[src/rtl/data_cache_pkg.sv]
// Shared definitions for the direct-mapped data cache: default sizes,
// address field widths and the controller state encoding.
package data_cache_pkg;

  localparam int DC_WORD_SIZE  = 16;
  localparam int DC_LINE_WORDS = 4;
  localparam int DC_NUM_LINES  = 4;

  // Address split: offset = addr[1:0], index = addr[3:2], tag = upper bits.
  localparam int OFFSET_W = 2;
  localparam int INDEX_W  = 2;
  localparam int DC_TAG_W = DC_WORD_SIZE - OFFSET_W - INDEX_W;

  typedef enum logic [1:0] {
    IDLE  = 2'd0,
    FILL  = 2'd1,
    WRITE = 2'd2
  } state_t;

endpackage

[src/rtl/data_cache_array.sv]
// Tag, valid and data storage for the direct-mapped cache. One combinational
// lookup port, one word write port and a line validate/invalidate port.
module cache_array #(
  parameter int WORD_SIZE  = 16,
  parameter int LINE_WORDS = 4,
  parameter int NUM_LINES  = 4,
  parameter int TAG_W      = 12,
  parameter int INDEX_W    = 2,
  parameter int OFFSET_W   = 2
) (
  input  logic                 clk,
  input  logic                 reset,
  input  logic [INDEX_W-1:0]   rd_index,
  input  logic [OFFSET_W-1:0]  rd_offset,
  output logic                 rd_valid,
  output logic [TAG_W-1:0]     rd_tag,
  output logic [WORD_SIZE-1:0] rd_data,
  input  logic                 wr_en,
  input  logic [INDEX_W-1:0]   wr_index,
  input  logic [OFFSET_W-1:0]  wr_offset,
  input  logic [WORD_SIZE-1:0] wr_data,
  input  logic                 line_set,
  input  logic                 line_clr,
  input  logic [INDEX_W-1:0]   line_index,
  input  logic [TAG_W-1:0]     line_tag
);

  logic [NUM_LINES-1:0] valid;
  logic [TAG_W-1:0]     tags [NUM_LINES];
  logic [WORD_SIZE-1:0] data [NUM_LINES][LINE_WORDS];

  // Valid bits are the only reset state; a line being refilled is invalid
  // until its last word lands.
  always_ff @(posedge clk or posedge reset) begin
    if (reset) begin
      valid <= '0;
    end else if (line_clr) begin
      valid[line_index] <= 1'b0;
    end else if (line_set) begin
      valid[line_index] <= 1'b1;
    end
  end

  // Tag is written together with the valid bit at the end of a fill.
  always_ff @(posedge clk) begin
    if (line_set) begin
      tags[line_index] <= line_tag;
    end
  end

  // Word writes from fill beats and write-through hits.
  always_ff @(posedge clk) begin
    if (wr_en) begin
      data[wr_index][wr_offset] <= wr_data;
    end
  end

  assign rd_valid = valid[rd_index];
  assign rd_tag   = tags[rd_index];
  assign rd_data  = data[rd_index][rd_offset];

endmodule

[src/rtl/data_cache.sv]
// Direct-mapped, write-through, no-write-allocate data cache controller.
// Read hits complete in the same cycle; misses fill a whole line word by
// word, then the stalled read is retried and hits.
module data_cache
  import data_cache_pkg::*;
#(
  parameter int WORD_SIZE  = DC_WORD_SIZE,
  parameter int LINE_WORDS = DC_LINE_WORDS,
  parameter int NUM_LINES  = DC_NUM_LINES
) (
  input  logic                 clk,
  input  logic                 reset,
  input  logic                 cpu_read,
  input  logic                 cpu_write,
  input  logic [WORD_SIZE-1:0] cpu_addr,
  input  logic [WORD_SIZE-1:0] cpu_wdata,
  output logic [WORD_SIZE-1:0] cpu_rdata,
  output logic                 cpu_ready,
  output logic                 mem_read,
  output logic                 mem_write,
  output logic [WORD_SIZE-1:0] mem_addr,
  output logic [WORD_SIZE-1:0] mem_wdata,
  input  logic [WORD_SIZE-1:0] mem_rdata,
  input  logic                 mem_ack,
  output logic [WORD_SIZE-1:0] hit_count,
  output logic [WORD_SIZE-1:0] miss_count
);

  localparam int TAG_W = WORD_SIZE - OFFSET_W - INDEX_W;

  state_t                state;
  logic [WORD_SIZE-1:0]  lat_addr;
  logic [WORD_SIZE-1:0]  lat_wdata;
  logic [OFFSET_W-1:0]   word_cnt;
  logic                  retry;

  logic [WORD_SIZE-1:0]  lk_addr;
  logic                  rd_valid;
  logic [TAG_W-1:0]      rd_tag;
  logic [WORD_SIZE-1:0]  rd_data;
  logic                  lk_hit;
  logic                  fill_last;
  logic                  req_read;
  logic                  arr_wr_en;
  logic [OFFSET_W-1:0]   arr_wr_offset;
  logic [WORD_SIZE-1:0]  arr_wr_data;
  logic                  arr_line_set;
  logic                  arr_line_clr;

  // In IDLE the lookup follows the live request; otherwise it follows the
  // latched request so the WRITE ack can decide hit/miss on a stable address.
  assign lk_addr   = (state == IDLE) ? cpu_addr : lat_addr;
  assign lk_hit    = rd_valid && (rd_tag == lk_addr[WORD_SIZE-1 -: TAG_W]);
  assign fill_last = (word_cnt == OFFSET_W'(LINE_WORDS - 1));
  // A simultaneous read and write is a write.
  assign req_read  = cpu_read && !cpu_write;

  assign arr_wr_en     = mem_ack && ((state == FILL) || ((state == WRITE) && lk_hit));
  assign arr_wr_offset = (state == FILL) ? word_cnt : lat_addr[OFFSET_W-1:0];
  assign arr_wr_data   = (state == FILL) ? mem_rdata : lat_wdata;
  assign arr_line_set  = (state == FILL) && mem_ack && fill_last;
  assign arr_line_clr  = (state == IDLE) && req_read && !lk_hit;

  cache_array #(
    .WORD_SIZE (WORD_SIZE),
    .LINE_WORDS(LINE_WORDS),
    .NUM_LINES (NUM_LINES),
    .TAG_W     (TAG_W),
    .INDEX_W   (INDEX_W),
    .OFFSET_W  (OFFSET_W)
  ) u_array (
    .clk       (clk),
    .reset     (reset),
    .rd_index  (lk_addr[OFFSET_W +: INDEX_W]),
    .rd_offset (lk_addr[OFFSET_W-1:0]),
    .rd_valid  (rd_valid),
    .rd_tag    (rd_tag),
    .rd_data   (rd_data),
    .wr_en     (arr_wr_en),
    .wr_index  (lat_addr[OFFSET_W +: INDEX_W]),
    .wr_offset (arr_wr_offset),
    .wr_data   (arr_wr_data),
    .line_set  (arr_line_set),
    .line_clr  (arr_line_clr),
    .line_index(lk_addr[OFFSET_W +: INDEX_W]),
    .line_tag  (lat_addr[WORD_SIZE-1 -: TAG_W])
  );

  // Controller FSM, request latches and statistics. Each access is counted
  // once: a miss on entry to FILL, and the retried read that follows the
  // fill completes that same access, so it is not counted again as a hit.
  always_ff @(posedge clk or posedge reset) begin
    if (reset) begin
      state      <= IDLE;
      lat_addr   <= '0;
      lat_wdata  <= '0;
      word_cnt   <= '0;
      retry      <= 1'b0;
      hit_count  <= '0;
      miss_count <= '0;
    end else begin
      case (state)
        IDLE: begin
          retry <= 1'b0;
          if (cpu_write) begin
            lat_addr  <= cpu_addr;
            lat_wdata <= cpu_wdata;
            state     <= WRITE;
          end else if (cpu_read) begin
            if (lk_hit) begin
              if (!retry) begin
                hit_count <= hit_count + WORD_SIZE'(1);
              end
            end else begin
              lat_addr   <= cpu_addr;
              word_cnt   <= '0;
              miss_count <= miss_count + WORD_SIZE'(1);
              state      <= FILL;
            end
          end
        end
        FILL: begin
          if (mem_ack) begin
            word_cnt <= word_cnt + OFFSET_W'(1);
            if (fill_last) begin
              retry <= 1'b1;
              state <= IDLE;
            end
          end
        end
        WRITE: begin
          if (mem_ack) begin
            state <= IDLE;
          end
        end
        default: state <= IDLE;
      endcase
    end
  end

  // Outputs decode from the registered state; everything is forced to zero
  // while reset is high so a reset mid-transfer drops requests immediately.
  always_comb begin
    cpu_ready = 1'b0;
    cpu_rdata = '0;
    mem_read  = 1'b0;
    mem_write = 1'b0;
    mem_addr  = '0;
    mem_wdata = '0;
    if (!reset) begin
      cpu_rdata = rd_data;
      case (state)
        IDLE: begin
          cpu_ready = !cpu_write && !(req_read && !lk_hit);
        end
        FILL: begin
          mem_read = 1'b1;
          mem_addr = {lat_addr[WORD_SIZE-1:OFFSET_W], word_cnt};
        end
        WRITE: begin
          mem_write = 1'b1;
          mem_addr  = lat_addr;
          mem_wdata = lat_wdata;
          cpu_ready = mem_ack;
        end
        default: ;
      endcase
    end
  end

endmodule

[config.mk]
export PLATFORM = ihp-sg13g2
export DESIGN_NAME = data_cache
export DESIGN_NICKNAME = d
export VERILOG_FILES = /design/src/rtl/data_cache_pkg.sv /design/src/rtl/data_cache_array.sv /design/src/rtl/data_cache.sv
export SDC_FILE = /design/constraint.sdc
export NUM_CORES = 1
export LEC_CHECK = 0
export BUFFER_PORTS_ARGS = -buffer_cell sg13g2_buf_4
export CAP_MARGIN = 30
export CORE_ASPECT_RATIO = 1.75
export CORE_MARGIN = 20
export CORE_UTILIZATION = 60
export CTS_CLUSTER_DIAMETER = 120
export DETAILED_ROUTE_END_ITERATION = 6
export MAX_ROUTING_LAYER = Metal4
export PLACE_DENSITY_LB_ADDON = 0.15
export SYNTH_ARGS = -nofsm -noshare
export SYNTH_HDL_FRONTEND = slang
export SYNTH_SLANG_ARGS = --single-unit
[constraint.sdc]
create_clock -name clk -period 3.2 [get_ports clk]
set_input_delay 0.64 -clock clk [delete_from_list [all_inputs] [get_ports clk]]
set_output_delay 0.64 -clock clk [all_outputs]
set_load 0.01 [all_outputs]
==> impl_metrics.ini <==
[grt]
grt_pass1_wl_um = 112900
grt.total_usage = 0.1815
first_global_vias = 14740
grt_overflow = 0
grt_max_degree = 9
antenna_found_initial = 0

[route]
drt_wl_total_um = 75470
drt_iter0_drc = 1338
firstDrtPassIters = 5
via_count = 15410
viasPerCell = 6.683
wl_per_cell_um = 32.73
wl_metal4_um = 7567
wl_metal2_um = 40400
antenna_left = 0
drc = 0
routed-wl-metal3_um = 27510

[floorplan]
io_pins = 136
die-area_um2 = 75410
die_w_um = 216.3
nWellTaps = 0
start_util = 0.6129
rows = 80
fp.dieH_um = 348.6
core_area_um2 = 53270

[clock_tree]
cts_resized = 0
cts_max_path_buffers = 3
clk_latency_ns = 0.28
path_clk_slew_ns = 0.02
ctsHoldBuffers = 0
cts_tree = built
h-tree-depth = 3
clock_sinks = 377
clock-root-buffer = buf_16
cts_setup_buffers = 0
cts_buffers = 57

[timing]
fin_worst_skew_ns = 0.007609
rsz0062_at_grt = no
setup_violations = 0
slew_violations = 0
final.min_clock_period_ns = 3.100
drv_fanout = 0
fmax_mhz = 322.5
max-slew-margin-rel = 0.7896
post-route-period-util = 0.9689
hold_viol = 0
setup_tns_ns = 0
worst_pin_slew_ns = 0.5275

[critical_path]
worstPathCellList = buf_4 > and2_1 > mux2_1 > buf_2 > buf_2 > buf_1 > buf_1 > a22oi_1 > nand3_1 > nand3_1 > o21ai_1 > and2_1 > buf_4
worstPathRequired_ns = 2.56
r2r_end = u_array.data[2][52]
worst-path-max-fanout = 7
arrival_ns = 2.46
critical_path_class = input pin to output port
slowest_delay_ns = 0.21
end_kind = output port
cp_slowest_cell = buf_1
setup.worst_path.start_class = input pin
worstReg2RegStart = state[0]
r2r_setup_slack_ns = 0.35
r2r_cells = 12

[logic_synthesis]
synth_top_cell_area_share = 0.5659
seq_area_frac_synth = 0.5659
synthesis.area_um2 = 32650
yosys.area.top_type = dfrbpq_1
synth_ff_type = dfrbpq_1
syn_avg_cell_area_um2 = 18.31
yosys_warnings = 1
ys_top_cells_by_area = dfrbpq_1, a22oi_1, mux2_1
yosysUniqueCellTypes = 32
synth_cells = 1783
ys_seq_elements = 377

[worst_hold_path]
hold_start = hit_count[15]
hold_path_class = flip-flop to flip-flop
min_path_cells = 1
min_to = hit_count[15]

[finish]
drive_gt1_frac = 0.1054
stdcell_count = 2306
multi_input_area_um2 = 11150
stdcell_area_um2 = 39350
fillers = 2333
regArea_um2 = 18470
diodes = 0
fin_nets = 2359
area_delta_synth_final_pct = 20.52
utilization = 0.7387

[placed_design]
numPlacedInstances = 2247
dp_hpwl_um = 58330
placed_area_um2 = 36700
numPortBuffers = 135
gp_congestion = 0.6797

[power_and_ir_drop]
comb_power_share = 0.290
power_leakage_nw = 1138
seqPwrFrac = 0.473
p_switching_w = 0.004894
internal-power_w = 0.01201
clkPwrFrac = 0.236
ir_worst_vdd_v = 0.004725
p_per_area_nw_per_um2 = 429.5
p_sw_frac = 0.2896

[status]
status = complete, no violations

[flow_run]
maxCapViolCount = 0
## sequential cells by signal, indices dropped and copies added, names as in the netlist
| signal | flops |
|---|---|
| hit_count | 16 |
| lat_addr | 16 |
| lat_wdata | 16 |
| miss_count | 16 |
| retry | 1 |
| state | 2 |
| u_array.data | 256 |
| u_array.tags | 48 |
| u_array.valid | 4 |
| word_cnt | 2 |
## cell usage in the layout (no fill, tap or decap), types with 43 or more instances in the layout
cell	instances
nor2_1	94
buf_1	166
buf_16	58
mux2_1	143
and2_1	43
nand3_1	89
inv_1	231
dfrbpq_1	377
nand2_1	72
a22oi_1	350
buf_4	139
tiehi	304
## Yosys cell counts, types with 2 or more instances
library cell and n:
mux2_1 143, xor2_1 4, nor2b_1 10, inv_1 230, nor4_2 6, nand4_1 13, buf_2 35, xnor2_1 30
a21o_1 3, nand3_1 89, o21ai_1 41, or2_1 4, dfrbpq_1 377, nand2b_1 3, buf_4 30, a221oi_1 14
buf_16 2, a21oi_2 2, nor3_1 14, nand2_1 72, a21oi_1 34, and3_1 18, buf_1 106, and2_1 43
nand3b_1 2, buf_8 7, nor2_1 94, a22oi_1 350, and4_1 4
## worst max path at each step
stage,from,end,slack (ns),cells past startpoint
2_1_floorplan,reset,cpu_rdata[11],0.43,3
3_3_place_gp,cpu_addr[3],cpu_rdata[14],0.08,13
3_5_place_dp,cpu_addr[3],cpu_rdata[14],0.04,13
4_1_cts,cpu_addr[3],cpu_rdata[14],0.04,13
5_1_grt,state[0],cpu_rdata[14],0.002,12
6_report,cpu_addr[3],cpu_rdata[14],0.1,13
## stage by stage
stage          total power (W)  hold WS [ns]  worst slack, ns
5_1_grt                0.01756        0.2933         0.001559
2_1_floorplan          0.01097        0.2634           0.4299
6_report               0.01690        0.2783          0.09951
3_3_place_gp           0.01271        0.2724          0.07911
3_5_place_dp           0.01284        0.2751          0.03740
4_1_cts                0.01685        0.2816          0.03696
## critical path: cells and delay by family
family / cells / cell delay, ns
and+or+nand+nor: 4 / 0.49
buffers and inverters: 6 / 0.94
AOI/OAI and AO/OA: 2 / 0.23
muxes: 1 / 0.16
## metal layers
layer | vias up | part of all wire | track usage
Metal5 | - | 0 | -
Metal4 | 0 | 0.10 | 0.01616
Metal3 | 891 | 0.36 | 0.1644
Metal2 | 7261 | 0.54 | 0.3688
Metal1 | 7258 | - | -
## power by group through the flow
| stage | Combinational (W) | Sequential (W) | Clock, W |
|---|---|---|---|
| 3_5_place_dp | 0.00480 | 0.00804 | 0 |
| 6_report | 0.00490 | 0.00800 | 0.00400 |
| 2_1_floorplan | 0.00317 | 0.00780 | 0 |
| 3_3_place_gp | 0.00471 | 0.00800 | 0 |
| 5_1_grt | 0.00533 | 0.00808 | 0.00416 |
| 4_1_cts | 0.00485 | 0.00800 | 0.00400 |
## area by class of cell
type | count | area share
sequential | 377 | 0.4694
clock inverter | 1 | 0.0001383
inverter | 230 | 0.03182
multi-input combinational | 995 | 0.2833
clock buffer | 58 | 0.06686
tie | 304 | 0.05607
timing repair buffer | 341 | 0.09241
## cells by family after synthesis
kind of cell,share of synthesized area
buffers and inverters,0.09284
flip-flops,0.5659
AO/OA/AOI/OAI,0.1455
AND/OR/NAND/NOR,0.1010
XOR/XNOR,0.01512
other,0.0002224
multiplexers,0.07950
Power figures use the tool's default switching activity.
